<file path="src/rtl/pipe_ctrl_pkg.sv">
// ---------------------------------------------------------------------------
// pipe_ctrl_pkg : shared types and constants for the pipeline stall control
// Rev 1.0
// ---------------------------------------------------------------------------
`default_nettype none

package pipe_ctrl_pkg;

  typedef enum logic [0:0] {
    RUN      = 1'b0,
    MEM_WAIT = 1'b1
  } state_e;

  typedef logic [2:0] reg_idx_t;

  localparam logic [15:0] NOP_INSTR        = 16'h0800;
  localparam int unsigned DEFAULT_MAX_WAIT = 64;

endpackage

`default_nettype wire

</file>
<file path="src/rtl/hazard_stall_ctrl_if.sv">
// ---------------------------------------------------------------------------
// hazard_stall_ctrl_if : hazard inputs and latch controls of the stall unit
// Rev 1.0
// ---------------------------------------------------------------------------
`default_nettype none

interface hazard_stall_ctrl_if #(
  parameter int unsigned CNT_W = 16
);
  import pipe_ctrl_pkg::*;

  reg_idx_t         id_rs;
  reg_idx_t         id_rt;
  logic             id_ReadingRs;
  logic             id_ReadingRt;
  reg_idx_t         ex_dst;
  logic             ex_RegWrite;
  logic             ex_MemToReg;
  logic             ex_BranchTaken;
  logic             dmem_Stall;
  logic             dmem_Done;
  logic             imem_Stall;
  logic             pc_en;
  logic             ifid_en;
  logic             flush_ifid;
  logic             stall;
  logic             stallMemStall;
  logic [CNT_W-1:0] stall_cycles;
  logic             mem_timeout;

  modport master (
    input  id_rs, id_rt, id_ReadingRs, id_ReadingRt,
    input  ex_dst, ex_RegWrite, ex_MemToReg, ex_BranchTaken,
    input  dmem_Stall, dmem_Done, imem_Stall,
    output pc_en, ifid_en, flush_ifid, stall, stallMemStall,
    output stall_cycles, mem_timeout
  );

  modport slave (
    output id_rs, id_rt, id_ReadingRs, id_ReadingRt,
    output ex_dst, ex_RegWrite, ex_MemToReg, ex_BranchTaken,
    output dmem_Stall, dmem_Done, imem_Stall,
    input  pc_en, ifid_en, flush_ifid, stall, stallMemStall,
    input  stall_cycles, mem_timeout
  );

endinterface

`default_nettype wire

</file>
<file path="src/rtl/hazard_detect.sv">
// ---------------------------------------------------------------------------
// hazard_detect : combinational load-use comparator between ID and EX
// Rev 1.0
// ---------------------------------------------------------------------------
`default_nettype none

module hazard_detect
  import pipe_ctrl_pkg::*;
(
  input  reg_idx_t id_rs,
  input  reg_idx_t id_rt,
  input  logic     id_ReadingRs,
  input  logic     id_ReadingRt,
  input  reg_idx_t ex_dst,
  input  logic     ex_RegWrite,
  input  logic     ex_MemToReg,
  output logic     load_use
);

  logic w_rs_hit;
  logic w_rt_hit;

  assign w_rs_hit = id_ReadingRs & (id_rs == ex_dst);
  assign w_rt_hit = id_ReadingRt & (id_rt == ex_dst);
  assign load_use = ex_MemToReg & ex_RegWrite & (w_rs_hit | w_rt_hit);

endmodule

`default_nettype wire

</file>
<file path="src/rtl/hazard_stall_ctrl.sv">
// ---------------------------------------------------------------------------
// hazard_stall_ctrl : pipeline stall/flush controller with memory-wait FSM
// Rev 1.0
// ---------------------------------------------------------------------------
`default_nettype none

module hazard_stall_ctrl
  import pipe_ctrl_pkg::*;
#(
  parameter int unsigned MAX_WAIT = DEFAULT_MAX_WAIT,
  parameter int unsigned CNT_W    = 16
) (
  input  logic                clk,
  input  logic                rst,
  hazard_stall_ctrl_if.master bus
);

  localparam int unsigned WAIT_W = $clog2(MAX_WAIT + 1);

  state_e            state_q, state_d;
  logic [WAIT_W-1:0] wait_cnt_q, wait_cnt_d;
  logic              mem_timeout_q, mem_timeout_d;
  logic [CNT_W-1:0]  stall_cycles_q, stall_cycles_d;

  logic w_load_use;
  logic w_mem_hold;
  logic w_pc_en;
  logic w_ifid_en;
  logic w_flush_ifid;
  logic w_stall;
  logic w_stall_mem;

  hazard_detect u_hazard_detect (
    .id_rs        (bus.id_rs),
    .id_rt        (bus.id_rt),
    .id_ReadingRs (bus.id_ReadingRs),
    .id_ReadingRt (bus.id_ReadingRt),
    .ex_dst       (bus.ex_dst),
    .ex_RegWrite  (bus.ex_RegWrite),
    .ex_MemToReg  (bus.ex_MemToReg),
    .load_use     (w_load_use)
  );

  // The entry cycle already holds, and the dmem_Done cycle already releases.
  assign w_mem_hold = ~bus.dmem_Done & ((state_q == MEM_WAIT) | bus.dmem_Stall);

  always_comb begin
    state_d       = w_mem_hold ? MEM_WAIT : RUN;
    wait_cnt_d    = wait_cnt_q;
    mem_timeout_d = mem_timeout_q;

    if (state_q == RUN) begin
      if (w_mem_hold) begin
        wait_cnt_d = '0;
      end
    end else if (wait_cnt_q != WAIT_W'(MAX_WAIT)) begin
      wait_cnt_d = wait_cnt_q + WAIT_W'(1);
    end

    if (wait_cnt_d == WAIT_W'(MAX_WAIT)) begin
      mem_timeout_d = 1'b1;
    end
  end

  // Everything stays low while reset is held so the PC cannot advance.
  always_comb begin
    w_pc_en      = 1'b0;
    w_ifid_en    = 1'b0;
    w_flush_ifid = 1'b0;
    w_stall      = 1'b0;
    w_stall_mem  = 1'b0;

    if (rst) begin
      if (w_mem_hold) begin
        w_stall_mem = 1'b1;
      end else if (bus.ex_BranchTaken) begin
        w_flush_ifid = 1'b1;
        w_stall      = 1'b1;
        w_pc_en      = 1'b1;
        w_ifid_en    = 1'b1;
      end else if (w_load_use) begin
        w_stall = 1'b1;
      end else if (bus.imem_Stall) begin
        w_flush_ifid = 1'b1;
      end else begin
        w_pc_en   = 1'b1;
        w_ifid_en = 1'b1;
      end
    end
  end

  always_comb begin
    stall_cycles_d = stall_cycles_q;
    if (!w_pc_en && (stall_cycles_q != '1)) begin
      stall_cycles_d = stall_cycles_q + CNT_W'(1);
    end
  end

  always_ff @(posedge clk or negedge rst) begin
    if (!rst) begin
      state_q        <= RUN;
      wait_cnt_q     <= '0;
      mem_timeout_q  <= 1'b0;
      stall_cycles_q <= '0;
    end else begin
      state_q        <= state_d;
      wait_cnt_q     <= wait_cnt_d;
      mem_timeout_q  <= mem_timeout_d;
      stall_cycles_q <= stall_cycles_d;
    end
  end

  assign bus.pc_en         = w_pc_en;
  assign bus.ifid_en       = w_ifid_en;
  assign bus.flush_ifid    = w_flush_ifid;
  assign bus.stall         = w_stall;
  assign bus.stallMemStall = w_stall_mem;
  assign bus.stall_cycles  = stall_cycles_q;
  assign bus.mem_timeout   = mem_timeout_q;

endmodule

`default_nettype wire

</file>
<file path="src/flat_wrapper.sv">
// flat-port wrapper written by rule: the top's interface ports become plain ports
module hazard_stall_ctrl_flat import pipe_ctrl_pkg::*;
#(
  parameter int unsigned MAX_WAIT = DEFAULT_MAX_WAIT,
  parameter int unsigned CNT_W    = 16
)
  (clk, rst, bus_id_rs, bus_id_rt, bus_id_ReadingRs, bus_id_ReadingRt, bus_ex_dst, bus_ex_RegWrite, bus_ex_MemToReg, bus_ex_BranchTaken, bus_dmem_Stall, bus_dmem_Done, bus_imem_Stall, bus_pc_en, bus_ifid_en, bus_flush_ifid, bus_stall, bus_stallMemStall, bus_stall_cycles, bus_mem_timeout);
  hazard_stall_ctrl_if #(.CNT_W(CNT_W)) bus_i ();
  input  logic clk;
  input  logic rst;
  input wire logic [$bits(bus_i.id_rs)-1:0] bus_id_rs;
  input wire logic [$bits(bus_i.id_rt)-1:0] bus_id_rt;
  input wire logic [$bits(bus_i.id_ReadingRs)-1:0] bus_id_ReadingRs;
  input wire logic [$bits(bus_i.id_ReadingRt)-1:0] bus_id_ReadingRt;
  input wire logic [$bits(bus_i.ex_dst)-1:0] bus_ex_dst;
  input wire logic [$bits(bus_i.ex_RegWrite)-1:0] bus_ex_RegWrite;
  input wire logic [$bits(bus_i.ex_MemToReg)-1:0] bus_ex_MemToReg;
  input wire logic [$bits(bus_i.ex_BranchTaken)-1:0] bus_ex_BranchTaken;
  input wire logic [$bits(bus_i.dmem_Stall)-1:0] bus_dmem_Stall;
  input wire logic [$bits(bus_i.dmem_Done)-1:0] bus_dmem_Done;
  input wire logic [$bits(bus_i.imem_Stall)-1:0] bus_imem_Stall;
  output wire logic [$bits(bus_i.pc_en)-1:0] bus_pc_en;
  output wire logic [$bits(bus_i.ifid_en)-1:0] bus_ifid_en;
  output wire logic [$bits(bus_i.flush_ifid)-1:0] bus_flush_ifid;
  output wire logic [$bits(bus_i.stall)-1:0] bus_stall;
  output wire logic [$bits(bus_i.stallMemStall)-1:0] bus_stallMemStall;
  output wire logic [$bits(bus_i.stall_cycles)-1:0] bus_stall_cycles;
  output wire logic [$bits(bus_i.mem_timeout)-1:0] bus_mem_timeout;
  assign bus_i.id_rs = bus_id_rs;
  assign bus_i.id_rt = bus_id_rt;
  assign bus_i.id_ReadingRs = bus_id_ReadingRs;
  assign bus_i.id_ReadingRt = bus_id_ReadingRt;
  assign bus_i.ex_dst = bus_ex_dst;
  assign bus_i.ex_RegWrite = bus_ex_RegWrite;
  assign bus_i.ex_MemToReg = bus_ex_MemToReg;
  assign bus_i.ex_BranchTaken = bus_ex_BranchTaken;
  assign bus_i.dmem_Stall = bus_dmem_Stall;
  assign bus_i.dmem_Done = bus_dmem_Done;
  assign bus_i.imem_Stall = bus_imem_Stall;
  assign bus_pc_en = bus_i.pc_en;
  assign bus_ifid_en = bus_i.ifid_en;
  assign bus_flush_ifid = bus_i.flush_ifid;
  assign bus_stall = bus_i.stall;
  assign bus_stallMemStall = bus_i.stallMemStall;
  assign bus_stall_cycles = bus_i.stall_cycles;
  assign bus_mem_timeout = bus_i.mem_timeout;
  hazard_stall_ctrl #(.MAX_WAIT(MAX_WAIT), .CNT_W(CNT_W)) u_core (.clk(clk), .rst(rst), .bus(bus_i));
endmodule
</file>
<file path="config.mk">
export PLATFORM = ihp-sg13g2
export DESIGN_NAME = hazard_stall_ctrl_flat
export DESIGN_NICKNAME = d
export VERILOG_FILES = /design/src/rtl/pipe_ctrl_pkg.sv /design/src/rtl/hazard_stall_ctrl_if.sv /design/src/rtl/hazard_detect.sv /design/src/rtl/hazard_stall_ctrl.sv /design/src/flat_wrapper.sv
export SDC_FILE = /design/constraint.sdc
export NUM_CORES = 1
export LEC_CHECK = 0
export BUFFER_PORTS_ARGS = -buffer_cell sg13g2_buf_2
export CAP_MARGIN = 20
export CORE_MARGIN = 18
export CORE_UTILIZATION = 53
export DETAILED_ROUTE_END_ITERATION = 8
export PLACE_DENSITY = 0.81
export SLEW_MARGIN = 20
export SYNTH_ARGS = -nofsm -noshare
export SYNTH_HDL_FRONTEND = slang
export SYNTH_SLANG_ARGS = --single-unit
export TNS_END_PERCENT = 1
</file>
<file path="constraint.sdc">
create_clock -name clk -period 1.5 [get_ports clk]
set_input_delay 0.3 -clock clk [delete_from_list [all_inputs] [get_ports clk]]
set_output_delay 0.3 -clock clk [all_outputs]
set_load 0.01 [all_outputs]
</file>
<file path="ihp-sg13g2_excerpts/config.mk">
# Excerpt of ihp-sg13g2/config.mk
# The design's config.mk overrides what is set with ?=.
export DONT_USE_CELLS += \
sg13g2_lgcp_1 \
sg13g2_sighold \
sg13g2_slgcp_1 \
sg13g2_dfrbp_2
export IO_PLACER_V ?= Metal2
export IO_PLACER_H ?= Metal3
export MIN_ROUTING_LAYER    ?= Metal2
export MAX_ROUTING_LAYER    ?= Metal5
</file>
<file path="ihp-sg13g2_excerpts/tech.lef">
# Excerpt of ihp-sg13g2/lef/sg13g2_tech.lef
LAYER Metal1
  TYPE ROUTING ;
  DIRECTION HORIZONTAL ;
  PITCH 0.42 ;
  WIDTH 0.16 ;
END Metal1
LAYER Metal2
  TYPE ROUTING ;
  DIRECTION VERTICAL ;
  PITCH 0.48 ;
  WIDTH 0.20 ;
END Metal2
LAYER Metal3
  TYPE ROUTING ;
  DIRECTION HORIZONTAL ;
  PITCH 0.42 ;
  WIDTH 0.20 ;
END Metal3
LAYER Metal4
  TYPE ROUTING ;
  DIRECTION VERTICAL ;
  PITCH 0.48 ;
  WIDTH 0.20 ;
END Metal4
LAYER Metal5
  TYPE ROUTING ;
  DIRECTION HORIZONTAL ;
  PITCH 0.42 ;
  WIDTH 0.20 ;
END Metal5
# Excerpt of ihp-sg13g2/lef/sg13g2_stdcell.lef
SITE CoreSite
  CLASS CORE ;
  SIZE 0.48 BY 3.78 ;
END CoreSite
</file>
<file path="ihp-sg13g2_excerpts/setRC.tcl">
# Excerpt of ihp-sg13g2/setRC.tcl
# kohm/um and pF/um, for estimates until the routed wires are extracted.
set_layer_rc -layer Metal2 -resistance 2.53519E-03 -capacitance 1.69121E-04
set_layer_rc -layer Metal3 -resistance 1.54329E-03 -capacitance 1.82832E-04
set_layer_rc -layer Metal4 -resistance 6.31424E-04 -capacitance 1.66454E-04
set_layer_rc -layer Metal5 -resistance 6.84051E-04 -capacitance 8.57431E-05
set_wire_rc -signal -resistance 2.07259E-03 -capacitance 1.73072E-04
set_wire_rc -clock -resistance 2.48603E-03 -capacitance 1.44812E-04
</file>
<file path="ihp-sg13g2_excerpts/cells.lib">
/* An excerpt, not the whole library; the values are those that the flow read. It holds, for a
   selection of cell families, the type with the most instances after synthesis of the first run. It
   also covers part of the worst setup path after layout of the first run. Delay tables are given
   for some arcs of that path. Where several tables fit an arc's edges, the slowest sets its delay;
   tables that set no delay on this path are left out. The other tables are samples, cut to their
   first index points. Everything else is left out. */
/* ihp-sg13g2/lib/sg13g2_stdcell_typ_1p20V_25C.lib */
library (sg13g2_stdcell_typ_1p20V_25C) {
  delay_model : table_lookup;
  capacitive_load_unit (1,pf);
  leakage_power_unit : "1pW";
  time_unit : "1ns";
  voltage_unit : "1V";
  nom_temperature : 25;
  nom_voltage : 1.2;
  operating_conditions (sg13g2_stdcell_typ_1p20V_25C) {
    process : 1;
    temperature : 25;
    voltage : 1.2;
  }
  lu_table_template (TIMING_DELAY_7x7ds1) {
    variable_1 : input_net_transition;
    variable_2 : total_output_net_capacitance;
  }
  power_lut_template (passive_POWER_7x1ds1) {
    variable_1 : input_transition_time;
  }
  cell (sg13g2_a21oi_1) {
    area : 9.072;
    pin (Y) {
      direction : "output";
      function : "!((A1*A2)+B1)";
      timing () {
        related_pin : "A1";
        timing_sense : negative_unate;
        timing_type : combinational;
        cell_rise (TIMING_DELAY_7x7ds1) {
          index_1 ("0.0186, 0.0966, 0.174, 0.3294, 0.6408, 1.263, 2.5074");
          index_2 ("0.001, 0.0234, 0.039, 0.0648, 0.108, 0.18, 0.3");
          values ( \
            "0.0469102, 0.178703, 0.268736, 0.417645, 0.666346, 1.08112, 1.77306", \
            "0.0726478, 0.211162, 0.301619, 0.450773, 0.700058, 1.11469, 1.80719", \
            "0.0867366, 0.238452, 0.33006, 0.479457, 0.728737, 1.14493, 1.8359", \
            "0.104241, 0.286579, 0.384197, 0.536899, 0.787412, 1.20277, 1.8944", \
            "0.123357, 0.362764, 0.476565, 0.644055, 0.90416, 1.32262, 2.015", \
            "0.142695, 0.469674, 0.613915, 0.814119, 1.10644, 1.5496, 2.25152", \
            "0.167298, 0.610371, 0.806202, 1.06678, 1.42268, 1.93598, 2.69387" \
          );
        }
      }
    }
    pin (A1) {
      direction : "input";
      capacitance : 0.00301392;
    }
    pin (A2) {
      direction : "input";
      capacitance : 0.00304949;
    }
    pin (B1) {
      direction : "input";
      capacitance : 0.00287829;
    }
  }
  cell (sg13g2_dfrbpq_1) {
    area : 48.9888;
    cell_leakage_power : 510.516;
    pin (Q) {
      direction : "output";
      function : "IQ";
    }
    pin (CLK) {
      direction : "input";
      capacitance : 0.00276968;
      internal_power () {
        rise_power (passive_POWER_7x1ds1) {
          index_1 ("0.0186, 0.0966");
          values ( \
            "0.0110468, 0.0106605" \
          );
        }
      }
    }
    pin (D) {
      direction : "input";
      capacitance : 0.00141962;
    }
    pin (RESET_B) {
      direction : "input";
      capacitance : 0.00508666;
    }
    ff (IQ,IQN) {
      clear : "RESET_B'";
      clocked_on : "CLK";
      next_state : "D";
    }
  }
  cell (sg13g2_nand2b_1) {
    area : 9.072;
    pin (Y) {
      direction : "output";
      function : "!(!A_N*B)";
      timing () {
        related_pin : "A_N";
        timing_sense : positive_unate;
        timing_type : combinational;
        cell_rise (TIMING_DELAY_7x7ds1) {
          index_1 ("0.0186, 0.0966, 0.174, 0.3294, 0.6408, 1.263, 2.5074");
          index_2 ("0.001, 0.0234, 0.039, 0.0648, 0.108, 0.18, 0.3");
          values ( \
            "0.0520899, 0.117563, 0.161084, 0.23316, 0.35317, 0.5536, 0.887144", \
            "0.0854411, 0.151485, 0.195193, 0.267197, 0.387421, 0.587662, 0.921631", \
            "0.106475, 0.173123, 0.216762, 0.288729, 0.409, 0.609352, 0.943071", \
            "0.136113, 0.205001, 0.248552, 0.320037, 0.440378, 0.640785, 0.97438", \
            "0.176159, 0.251246, 0.294552, 0.365985, 0.48575, 0.68581, 1.01954", \
            "0.230913, 0.318409, 0.361631, 0.432675, 0.552261, 0.75204, 1.08467", \
            "0.301708, 0.409804, 0.456663, 0.529058, 0.649462, 0.848381, 1.18183" \
          );
        }
      }
    }
    pin (A_N) {
      direction : "input";
      capacitance : 0.00224218;
    }
    pin (B) {
      direction : "input";
      capacitance : 0.00302537;
    }
  }
  cell (sg13g2_nand3_1) {
    area : 9.072;
    cell_leakage_power : 87.1848;
    pin (Y) {
      direction : "output";
      function : "!(A*B*C)";
    }
    pin (A) {
      direction : "input";
      capacitance : 0.00287977;
    }
    pin (B) {
      direction : "input";
      capacitance : 0.00300949;
    }
    pin (C) {
      direction : "input";
      capacitance : 0.00297917;
    }
  }
  cell (sg13g2_xnor2_1) {
    area : 14.5152;
    cell_leakage_power : 194.767;
    pin (Y) {
      direction : "output";
      function : "!(A^B)";
      timing () {
        related_pin : "A";
        timing_sense : positive_unate;
        timing_type : combinational;
        when : "B";
        cell_rise (TIMING_DELAY_7x7ds1) {
          index_1 ("0.0186, 0.0966, 0.174, 0.3294, 0.6408, 1.263, 2.5074");
          index_2 ("0.001, 0.0234, 0.039, 0.0648, 0.108, 0.18, 0.3");
          values ( \
            "0.0729248, 0.140903, 0.184162, 0.255574, 0.375121, 0.574498, 0.906366", \
            "0.10391, 0.172873, 0.216345, 0.287862, 0.407449, 0.606753, 0.939012", \
            "0.125105, 0.195179, 0.238819, 0.31038, 0.43007, 0.62939, 0.961544", \
            "0.155739, 0.228027, 0.271689, 0.343391, 0.463161, 0.66248, 0.994477", \
            "0.198068, 0.277419, 0.320882, 0.392566, 0.512153, 0.711541, 1.04369", \
            "0.25358, 0.345386, 0.390384, 0.462101, 0.581458, 0.78095, 1.11214", \
            "0.325783, 0.438232, 0.486742, 0.560578, 0.68154, 0.882217, 1.21422" \
          );
        }
      }
    }
    pin (A) {
      direction : "input";
      capacitance : 0.00562179;
    }
    pin (B) {
      direction : "input";
      capacitance : 0.00508831;
    }
  }
}
</file>
== Cells and area after synthesis of the first run, for the excerpt's cell types ==
{| class="wikitable"
|+ Cells by type
! library cell !! count !! area (um2)
|-
| dfrbpq_1 || 25 || 1224.7
|-
| xnor2_1 || 20 || 290.3
|-
| nand3_1 || 14 || 127.0
|-
| nand2b_1 || 5 || 45.4
|-
| a21oi_1 || 4 || 36.3
|-
| types not in the excerpt (21) || 80 || 751.1
|-
| total || 148 || 2474.8
|}

== Worst setup path after layout of the first run, arc by arc ==
Extracted parasitics: loads include the wires, and delays are computed at the effective capacitance, not at the whole load.

* Path kind: input port to output port
* Input arrival: 0.3000 ns

{| class="wikitable"
|+ Arcs
! library cell !! pins !! edges !! input wire delay (ns) !! input transition (ns) !! output load (pF) !! arc delay (ns) !! arrival at the output (ns)
|-
| buf_2 || A->X || rise->rise || 0.0000 || 0.0001 || 0.0134 || 0.0661 || 0.3661
|-
| xnor2_1 || A->Y || rise->rise || 0.0001 || 0.0371 || 0.0050 || 0.0923 || 0.4586
|-
| nand4_1 || C->Y || rise->fall || 0.0000 || 0.0703 || 0.0131 || 0.1937 || 0.6523
|-
| a21oi_1 || A1->Y || fall->rise || 0.0001 || 0.1739 || 0.0126 || 0.1650 || 0.8175
|-
| nand2b_1 || A_N->Y || rise->rise || 0.0002 || 0.1354 || 0.0041 || 0.1050 || 0.9227
|-
| a21oi_1 || A2->Y || rise->fall || 0.0000 || 0.0326 || 0.0033 || 0.0588 || 0.9814
|-
| buf_2 || A->X || fall->fall || 0.0000 || 0.0504 || 0.0143 || 0.0937 || 1.0752
|}

* Data arrival time: 1.0754 ns
* Data required time: 1.2000 ns
* Path slack: 0.1246 ns

==> impl_results.md, run 1 <==
- PnR worst setup slack: 0.125 ns
- CP top delay family: simple AND/OR/NAND/NOR gates
- Routability cong.: 0.582
- Root Buffer: buf_2
- Crit-path slowest cell: nand4_1
- Routed WL: 4790 um
- Critical path required time: 1.20 ns
- Final nets: 221
- Syn_area_per_cell: 16.7 sq um
- Clock period minus worst slack: 1.38 ns
- Residual DRC count: 0
- Resized Gates After CTS: 0
- Max-fanout violation count: 0
- Die area: 0.0109 sq mm
- Multi-input logic area: 0.00116 sq mm
- Tap Cells: 0
- Core Footprint: 0.00435 sq mm
- ANT cells: 0
- H-Tree Depth: 2
- CTS buffer count: 5
- Placed Cells: 193
- MaxCap Viol Count: 0
- Seq cells post-synth: 25
- Reg area: 0.00122 sq mm
- Syn Nets: 167
- Status: complete, no violations
- Achievable frequency: 0.727 GHz
- CP max stage delay: 0.19 ns
- Area grow syn2layout: 18.8%
- Unique masters post-synth: 26
- Clock sink count: 25
- Worst path bufs/invs: 2
- Ports: 41
- First-pass GRT wire length: 7880 um
- Fin cells: 203
- R2R cell count: 6
- Die width: 104 um
- Yosys warns: 1
- Static leakage: 106 nW
- Clock-pin slew on the worst setup and hold paths: 0.07 ns
- Fin util: 67.6%
- Average routed wire per standard cell: 23.6 um
- Synth Instances: 148
- Post-place setup slack: 0.124 ns
- Worst R2R Setup Slack: 0.14 ns
- Main combinational cell family by area after synthesis: simple AND/OR/NAND/NOR gates
- CTS tree: done
- Worst EP arrival: 1.08 ns
- Drt pass-1 iters: 4
- Routed vias/inst: 6.08
- Row count: 17
- Final Instance Area: 0.00294 sq mm
- Pwr dens: 569 mW/mm^2
- Crit path depth: 7
- Worst path cell trace: buf_2 > xnor2_1 > nand4_1 > a21oi_1 > nand2b_1 > a21oi_1 > buf_2
- Drt first-iter violations: 53
- Layout cell share with drive strength beyond 1: 22.7%
- Initial Util: 56.9%
- Crit share post-route: 91.7%
- Reg2reg end: u_core.bus.stall_cycles[6]$_DFFE_PN0P_
- Final Setup Violations: 0
- Startpoint Class: input pin
- Initial antenna violation count: 0
- Slew HR: 89.2%
- R2R Path Start: u_core.bus.stall_cycles[2]$_DFFE_PN0P_
- Worst-margin pin slew: 0.270 ns
- Detail Route Antenna Nets: 0
- Simple-Gate Fraction of Synth Area: 25.7%
- Number of port buffers: 40
- Crit path from: bus_ex_dst[0]
- Clk Latency, worst-skew pair: 0.20 ns
- Worst Clk Skew: 0.00672 ns
- Final TNS setup: 0 ns
- # fillers: 206
- Aggregate global-route resource usage: 6.63%
- Pwr Total: 1.67 mW
- HPWL Detailed: 3930 um
- Mux cell area share after synthesis: 2.20%
- Cell area after synthesis: 0.00247 sq mm
- XOR/XNOR Fraction of Synth Area: 12.3%
- Largest net degree at the start of global routing: 9
- WHS: 0.301 ns
- Register area share after synthesis: 49.5%
- Maximum vdd drop: 0.00364 V
- Kind of end point of the critical path: primary output
- Worst-path fanout max: 3
- Grt ovf: 0
- Endpoints failing hold: 0
- Vias in the first global route: 1,215
- Routed vias: 1,235
- Crit path kind: in2out
- Slew Viols, Final: 0
- CP endpoint: bus_flush_ifid
- Die height: 104 um
- Post-DP Area: 0.00286 sq mm
- Hold-fix buffers, CTS: 0
- Longest Clk Path Bufs: 2
- Compound-Gate Fraction of Synth Area: 6.82%
- HP Class: reg2reg
==> worst reg2reg max path: cells and delay by family (launching register included) <==
family                    cells  stage delay (ns)
AOI/OAI and AO/OA             1             0.17
xor gates and xnor gates      1             0.09
buffers and inverters         1             0.16
DFF                           1             0.26
and+or+nand+nor               3             0.56
==> state kept, by name, summed over array words and instances (netlist names) <==
signal                   cells
u_core.bus.mem_timeout       1
u_core.bus.stall_cycles     16
u_core.state_q               1
u_core.wait_cnt_q            7
==> worst min-delay path by stage <==
| stage | from | endpoint | slack, ns | cells past startpoint |
|---|---|---|---|---|
| after global routing | rst | u_core.bus.stall_cycles[15]$_DFFE_PN0P_ | 0.29 | 1 |
| after CTS | rst | u_core.bus.stall_cycles[15]$_DFFE_PN0P_ | 0.31 | 1 |
| after global placement | u_core.bus.stall_cycles[9]$_DFFE_PN0P_ | u_core.bus.stall_cycles[9]$_DFFE_PN0P_ | 0.28 | 1 |
| after detailed placement | u_core.bus.stall_cycles[6]$_DFFE_PN0P_ | u_core.bus.stall_cycles[6]$_DFFE_PN0P_ | 0.29 | 1 |
| final | u_core.bus.stall_cycles[6]$_DFFE_PN0P_ | u_core.bus.stall_cycles[6]$_DFFE_PN0P_ | 0.30 | 1 |
| after floorplan | u_core.wait_cnt_q[6]$_DFF_PN0_ | u_core.wait_cnt_q[6]$_DFF_PN0_ | 0.28 | 2 |
==> final cells by class <==
| cell class | instances | share of cell area, % |
|---|---|---|
| Timing Repair Buffer | 51 | 15.1 |
| Inverter | 9 | 1.67 |
| Clock inverter | 3 | 0.555 |
| Multi-Input combinational cell | 110 | 39.5 |
| Clock buffer | 5 | 1.54 |
| Sequential cell | 25 | 41.6 |
==> cells in the mapped netlist (all sizes together) <==
library cell  instances  area, sq um
dfrbpq               25         1220
xnor2                20          290
nand2                14          102
nand3                14          127
nand4                11          120
nor2                 10         72.6
inv                   9         49.0
o21ai                 9         81.6
nand2b                5         45.4
a21oi                 4         36.3
and2                  4         36.3
buf                   4         38.1
mux2                  3         54.4
or2                   3         27.2
a221oi                2         29.0
a22oi                 2         21.7
and3                  2         25.4
nor4                  2         32.7
and4                  1         14.5
nor2b                 1         9.07
nor3                  1         9.07
or4                   1         14.5
xor2                  1         14.5
==> cells in the final DEF, fill, tap and decap left out, types with 9 or more instances in the layout <==
cell type / count
nand4_1: 11
buf_2: 45
dfrbpq_1: 25
o21ai_1: 9
buf_1: 11
inv_1: 12
nand3_1: 14
xnor2_1: 20
nor2_1: 10
nand2_1: 14
==> layer usage <==
metal,vias to the layer above,routed length [um],track usage (%)
Metal1,640,-,-
Metal2,549,2420,17.0
Metal3,46,2170,10.3
Metal4,0,207,0.180
Metal5,-,0,0
==> cells by family (layout without fill, tap and decap cells) <==
| group | count (synthesis) | in the layout |
|---|---|---|
| simple gates | 69 | 69 |
| flops | 25 | 25 |
| xor+xnor | 21 | 21 |
| compound gates | 17 | 17 |
| buf+inv | 13 | 68 |
| mux | 3 | 3 |
==> where the power goes <==
part | internal (mW) | total [mW] | switching [mW]
registers | 1.06 | 1.15 | 0.0908
logic | 0.165 | 0.314 | 0.149
clock network | 0.0731 | 0.209 | 0.136
==> what timing repair did <==
action                     CTS  global route
hold endpoints to repair     0             0
setup buffers                0             2
setup endpoints to repair    0             2
(Power assumes the default switching activity.)
==> run 2, diff against run 1 <==
--- a/config.mk
+++ b/config.mk
@@ -5,6 +5,7 @@
 export SDC_FILE = /design/constraint.sdc
 export NUM_CORES = 1
 export LEC_CHECK = 0
+export ABC_AREA = 1
 export BUFFER_PORTS_ARGS = -buffer_cell sg13g2_buf_2
 export CAP_MARGIN = 20
 export CORE_MARGIN = 18
==> run 2 against run 1 <==
Compared with the run above: first-iteration DRC count grew 26%; area after synthesis grew 4.7%; via count grew 1.3%; sequential power is essentially flat; utilization grew 0.23 points; final cell count grew 21%; combinational power grew 21%; wire length shrank 3.6%; count of clock-buffer cells in the layout is the same; highest routed layer unchanged.
==> impl_results.md, run 2 <==
- Pwr dens: 556 mW/mm^2 (-2.2%)
- Detail Route Antenna Nets: 0 (unchanged)
- Kind of end point of the critical path: flop
- ANT cells: 0 (unchanged)
- Slew Viols, Final: 0 (unchanged)
- Row count: 18 (+1)
- Aggregate global-route resource usage: 6.17% (-0.46 points)
- HP Class: in2reg
- RSZ-0062 raised after global routing: yes
- Register area share after synthesis: 47.3% (-2.2 points)
- Vias in the first global route: 1,267 (+4.3%)
- MaxCap Viol Count: 0 (unchanged)
- Fin cells: 245 (+21%)
- Crit share post-route: 95.9% (+4.2 points)
- Clock-pin slew on the worst setup and hold paths: 0.05 ns (-0.02 ns)
- Power Internal: 1.38 mW (+6.8%)
- Placed Cells: 234 (+21%)
- Core Footprint: 0.00474 sq mm (+8.9%)
- Most common cell after layout, fill and taps aside: buf_2
- Critical path required time: 1.58 ns (+0.38 ns)
- Net switching power: 0.401 mW (+6.8%)
- CTS tree: done
- Dominant synthesized flop cell: dfrbpq_1
- Switching Share: 22.5% (about the same)
- Most frequent cells in the layout: buf_2 (40), nand2_1 (27), inv_1 (26)
- Die area: 0.0112 sq mm (+3.1%)
- Worst EP arrival: 1.52 ns (+0.44 ns)
- Cell with the most instances after synthesis: nand2_1
- H-Tree Depth: 2 (unchanged)
- Residual DRC count: 0 (unchanged)
- Top cells by area, synth: dfrbpq_1 (47%), nand2_1 (8.1%), nand3_1 (7.4%)
- Fin util: 67.9% (+0.23 points)
- Initial Util: 54.7% (-2.2 points)
- Synth Instances: 179 (+21%)
- Synth area leader: dfrbpq_1
- Area grow syn2layout: 24.0%
- Final nets: 263 (+19%)
- Seq cells post-synth: 25 (unchanged)
- Drt pass-1 iters: 4 (unchanged)
- Share of Yosys cell area claimed by the top area cell type: 47.3% (-2.2 points)
- Initial antenna violation count: 0 (unchanged)
- Cell area after synthesis: 0.00259 sq mm (+4.7%)
- Syn Nets: 198 (+19%)
- Clock period minus worst slack: 1.44 ns (+0.0624 ns)
- Ports: 41 (unchanged)
- Routed WL: 4620 um (-3.6%)
- Hold-fix buffers, CTS: 0 (unchanged)
- Reg power frac: 63.7% (-5.0 points)
- Synth top cells by count: nand2_1 (29), dfrbpq_1 (25), inv_1 (24), nand3_1 (21), nor2_1 (14)
- HPWL Detailed: 3790 um (-3.4%)
- Die width: 106 um (+1.5%)
- Grt ovf: 0 (unchanged)
- Layout cell share with drive strength beyond 1: 27.8% (+5.1 points)
- Crit path kind: reg2reg
- Clock share of power: 15.0% (+2.5 points)
- Status: complete, no violations
- Routed vias: 1,251 (+1.3%)
- Average routed wire per standard cell: 18.8 um (-20%)
- Static leakage: 113 nW (+6.2%)
- Combinational Power Share: 21.3% (+2.5 points)
- Pwr Total: 1.79 mW (+6.8%)
- Clk Latency, worst-skew pair: 0.19 ns (about the same)
- Endpoints failing hold: 0 (unchanged)
- Worst-path fanout max: 7 (+4)
- Worst Clk Skew: 0.00259 ns (-0.00413 ns)
- Largest net degree at the start of global routing: 9 (unchanged)
- Longest Clk Path Bufs: 2 (unchanged)
- Unique masters post-synth: 20 (-23%)
- Worst-margin pin slew: 0.215 ns (-0.0552 ns)
- Tap Cells: 0 (unchanged)
- CTS buffer count: 5 (unchanged)
- Max FFs per register: 16 (unchanged)
- Die height: 106 um (+1.5%)
- Startpoint Class: flop
- Maximum vdd drop: 0.00573 V (+57%)
- Routability cong.: 0.457 (-22%)
- Yosys warns: 1 (unchanged)
- First-pass GRT wire length: 7570 um (-4.0%)
- Syn_area_per_cell: 14.5 sq um (-13%)
- Drt first-iter violations: 67 (+26%)
- Clock sink count: 25 (unchanged)
- Root Buffer: buf_4
- Routed vias/inst: 5.11 (-16%)
- Number of port buffers: 40 (unchanged)
- Max-fanout violation count: 0 (unchanged)
- Achievable frequency: 0.696 GHz (-4.3%)
- Final Setup Violations: 0 (unchanged)
- Slew HR: 91.4% (+2.2 points)
run 2: cells by family after synthesis:
family          count (synthesis)  synth area share (%)
simple gates                   96                  32.6
buf+inv                        28                  6.86
flops                          25                  47.3
compound gates                 17                  6.02
xor+xnor                       13                  7.28
run 2: layout make-up:
class | instances | area (sq um)
Clock buffer | 5 | 72.6
Timing Repair Buffer | 62 | 570
Clock inverter | 3 | 16.3
Multi-Input combinational cell | 126 | 1200
Inverter | 24 | 132
Fill cell | 241 | 1520
Sequential cell | 25 | 1230
run 2: per-layer routing:
metal / routed length (um) / vias to the layer above / part of all wire, % / track usage, %
Metal5: 0 / - / 0 / 0
Metal4: 21 / 0 / 0.45 / 0
Metal1: - / 721 / - / -
Metal3: 1700 / 8 / 37 / 8.64
Metal2: 2890 / 522 / 63 / 17.1
run 2: final timing paths:
kind	start	end	slack, ns	cells after the start
max	u_core.bus.stall_cycles[1]$_DFFE_PN0P_	u_core.bus.stall_cycles[2]$_DFFE_PN0P_	0.06	11
min in group asynchronous	rst	u_core.wait_cnt_q[3]$_DFF_PN0_	0.51	2
max reg2reg	u_core.bus.stall_cycles[1]$_DFFE_PN0P_	u_core.bus.stall_cycles[2]$_DFFE_PN0P_	0.06	11
min	bus_dmem_Done	u_core.state_q$_DFF_PN0_	0.24	2
max in group asynchronous	rst	u_core.bus.stall_cycles[0]$_DFFE_PN0P_	0.70	3
min reg2reg	u_core.bus.mem_timeout$_DFFE_PN0P_	u_core.bus.mem_timeout$_DFFE_PN0P_	0.29	1
run 2: critical path, stage by stage, from the launching register on:
cell and delay, ns:
dfrbpq_1 0.19, nand2_2 0.08, nor3_2 0.09, nand4_1 0.17
nor3_2 0.13, nand3_1 0.12, nor3_2 0.10, nand3_1 0.14
buf_4 0.13, buf_8 0.08, nand3_1 0.04, nand2_1 0.06
run 2: stage by stage:
step	worst slack [ns]	instance area [sq um]	hold WS (ns)	setup TNS, ns
after detailed placement	-0.00915	3070	0.282	-0.0262
after global routing	-0.0741	3210	0.248	-0.725
after global placement	0.0436	3070	0.273	0
after floorplan	-0.251	2590	0.289	-3.28
after CTS	0.0533	3160	0.234	0
final	0.0622	3210	0.241	0
run 2: power by group through the flow:
stage | clock (mW) | sequential (mW) | combinational, mW
after floorplan | 0 | 1.17 | 0.194
after global placement | 0 | 1.14 | 0.373
after detailed placement | 0 | 1.15 | 0.383
after CTS | 0.276 | 1.14 | 0.385
after global routing | 0.300 | 1.15 | 0.426
final | 0.269 | 1.14 | 0.380
run 2: what timing repair did:
action | in CTS | in global routing
pin swaps | 0 | 6
setup buffers | 0 | 3
setup endpoints to repair | 2 | 19
resized for setup | 1 | 6
==> run 3, diff against run 2 <==
==> constraint.sdc (replaced) <==
create_clock -name clk -period 1.5 [get_ports clk]
set_input_delay 0.3 -clock clk [delete_from_list [all_inputs] [get_ports clk]]
set_output_delay 0.3 -clock clk [all_outputs]
set_load 0.005 [all_outputs]
==> run 3 against run 2 <==
Compared with the run above: clock skew hardly changed; critical path type unchanged; critical endpoint is now u_core.bus.stall_cycles[1]$_DFFE_PN0P_; hold slack got worse by 0.0063 ns; critical path depth is 1 higher; highest routed layer is now Metal5; total power barely moved; die area unchanged; first-iteration DRC count up 28%; register-to-register slack got worse by 0.06 ns; worst setup slack got worse by 0.057 ns.
==> impl_results.md, run 3 (same netlist as run 2, synthesis figures left out) <==
- Root Buffer: buf_4
- Startpoint Class: flop
- Routed vias/inst: 5.38 (+5.3%)
- Static leakage: 108 nW (-3.8%)
- Net switching power: 0.397 mW (-1.0%)
- Wl on Metal2: 2990 um (+3.4%)
- Layout cell share with drive strength beyond 1: 28.0% (+0.29 points)
- Average routed wire per standard cell: 20.1 um (+6.6%)
- Fin util: 68.1% (+0.27 points)
- CTS buffer count: 5 (unchanged)
- Worst Clk Skew: 0.00303 ns (+0.000444 ns)
- Row count: 18 (unchanged)
- First-pass GRT wire length: 7720 um (+2.0%)
- Routed WL: 4940 um (+7.0%)
- PnR worst setup slack: 0.00518 ns (-0.0570 ns)
- Achievable frequency: 0.669 GHz (-3.8%)
- Residual DRC count: 0 (unchanged)
- Reg power frac: 63.7% (about the same)
- Grt ovf: 0 (unchanged)
- Routed vias: 1,323 (+5.8%)
- # fillers: 257 (+6.6%)
- Initial Util: 54.7% (unchanged)
- Die height: 106 um (unchanged)
- HP Class: in2reg
- Routed wl Metal3: 1730 um (+1.4%)
- Most common cell after layout, fill and taps aside: buf_2
- H-Tree Depth: 2 (unchanged)
- Largest net degree at the start of global routing: 9 (unchanged)
- Clock sink count: 25 (unchanged)
- Drt first-iter violations: 86 (+28%)
- Slew Viols, Final: 0 (unchanged)
- Combinational Power Share: 20.8% (-0.5 points)
- Hold-fix buffers, CTS: 0 (unchanged)
- Number of port buffers: 40 (unchanged)
- Final Setup Violations: 0 (unchanged)
- Ports: 41 (unchanged)
- Metal4 routed WL: 210 um (+900%)
- Initial antenna violation count: 0 (unchanged)
- Worst-path fanout max: 6 (-1)
- Max FFs per register: 16 (unchanged)
- Pwr dens: 553 mW/mm^2 (-0.46%)
- Clock share of power: 15.6% (+0.6 points)
- Kind of end point of the critical path: flop
- Maximum vdd drop: 0.00654 V (+14%)
- Core Footprint: 0.00474 sq mm (unchanged)
- HPWL Detailed: 3890 um (+2.5%)
- Max-fanout violation count: 0 (unchanged)
- Clock-pin slew on the worst setup and hold paths: 0.05 ns (about the same)
- Tap Cells: 0 (unchanged)
- Die area: 0.0112 sq mm (unchanged)
- Multi-input logic area: 0.00119 sq mm (-0.30%)
- Clock period minus worst slack: 1.49 ns (+0.0570 ns)
- Slew HR: 90.8% (-0.67 points)
- Drt pass-1 iters: 4 (unchanged)
- Detail Route Antenna Nets: 0 (unchanged)
- RSZ-0062 raised after global routing: yes
- Status: complete, no violations
- Worst-margin pin slew: 0.231 ns (+0.0168 ns)
- MaxCap Viol Count: 0 (unchanged)
- Aggregate global-route resource usage: 6.35% (+0.18 points)
- Post-place setup slack: -0.0340 ns (-0.0248 ns)
- Final nets: 264 (+0.38%)
- Vias in the first global route: 1,293 (+2.1%)
- Crit path kind: reg2reg
- ANT cells: 0 (unchanged)
- Switching Share: 22.2% (-0.22 points)
- Endpoints failing hold: 0 (unchanged)
- Power Internal: 1.39 mW (+0.22%)
- Reg area: 0.00123 sq mm (+0.15%)
- Die width: 106 um (unchanged)
- Clk Latency, worst-skew pair: 0.20 ns (about the same)
- Longest Clk Path Bufs: 2 (unchanged)
- Routability cong.: 0.457 (about the same)
- Worst EP arrival: 1.58 ns (+0.06 ns)
- Critical path required time: 1.58 ns (about the same)
- CTS tree: done
- Most frequent cells in the layout: buf_2 (41), nand2_1 (28), inv_1 (27)
- Area grow syn2layout: 24.5%
- Crit share post-route: 99.7% (+3.8 points)
-- run 3: cell type report --
type | instances | share of cell area [%]
Clock buffer | 5 | 2.25
Clock inverter | 3 | 0.506
Inverter | 24 | 4.05
Multi-Input combinational cell | 126 | 37.0
Sequential cell | 25 | 38.1
Timing Repair Buffer | 63 | 18.2
-- run 3: worst max-delay path: stages, from the launching register on --
cell and delay [ns]:
dfrbpq_2 0.20, nand2_2 0.06, nor3_2 0.11, nand4_1 0.10
buf_2 0.11, nor3_2 0.10, nand3_1 0.13, nor3_2 0.12
nand3_1 0.15, buf_4 0.13, buf_8 0.08, nand3_1 0.04
nand2_1 0.06
-- run 3: metrics by stage --
step	instance area (sq um)	power [mW]	std cells	hold WS [ns]	TNS [ns]
floorplan	2590	1.34	179	0.271	-2.97
global placement	3060	1.51	234	0.273	0
finish	3230	1.79	246	0.234	0
global route	3230	1.87	246	0.234	-1.80
detailed placement	3060	1.51	234	0.277	-0.199
CTS	3150	1.78	242	0.234	0
-- run 3: power by group through the flow --
stage	sequential (mW)	combinational [mW]	clock, mW
global placement	1.14	0.363	0
floorplan	1.15	0.193	0
CTS	1.13	0.370	0.282
detailed placement	1.14	0.368	0
finish	1.14	0.371	0.278
global route	1.15	0.415	0.311
-- run 3: final timing paths --
path                       slack (ns)                                     end                                    from  cells after the start
setup / recovery                0.005  u_core.bus.stall_cycles[1]$_DFFE_PN0P_  u_core.bus.stall_cycles[0]$_DFFE_PN0P_                     12
hold / removal                   0.23                u_core.state_q$_DFF_PN0_                           bus_dmem_Done                      2
setup reg to reg                0.005  u_core.bus.stall_cycles[1]$_DFFE_PN0P_  u_core.bus.stall_cycles[0]$_DFFE_PN0P_                     12
hold reg to reg                  0.29      u_core.bus.mem_timeout$_DFFE_PN0P_      u_core.bus.mem_timeout$_DFFE_PN0P_                      1
max in group asynchronous        0.64  u_core.bus.stall_cycles[8]$_DFFE_PN0P_                                     rst                      3
min in group asynchronous        0.34          u_core.wait_cnt_q[5]$_DFF_PN0_                                     rst                      1
-- run 3: per-layer routing --
metal	vias to the layer above	part of all wire, %	track usage [%]
Metal4	2	4.2	0
Metal3	50	35	8.54
Metal2	546	60	18.1
Metal1	725	-	-
Metal5	-	0.28	0
-- run 3: timing repair --
| action | in CTS | in global routing |
|---|---|---|
| endpoints found under the hold margin | 0 | 0 |
| setup buffers | 0 | 4 |
| setup endpoints to repair | 0 | 18 |
| resized for setup | 0 | 9 |
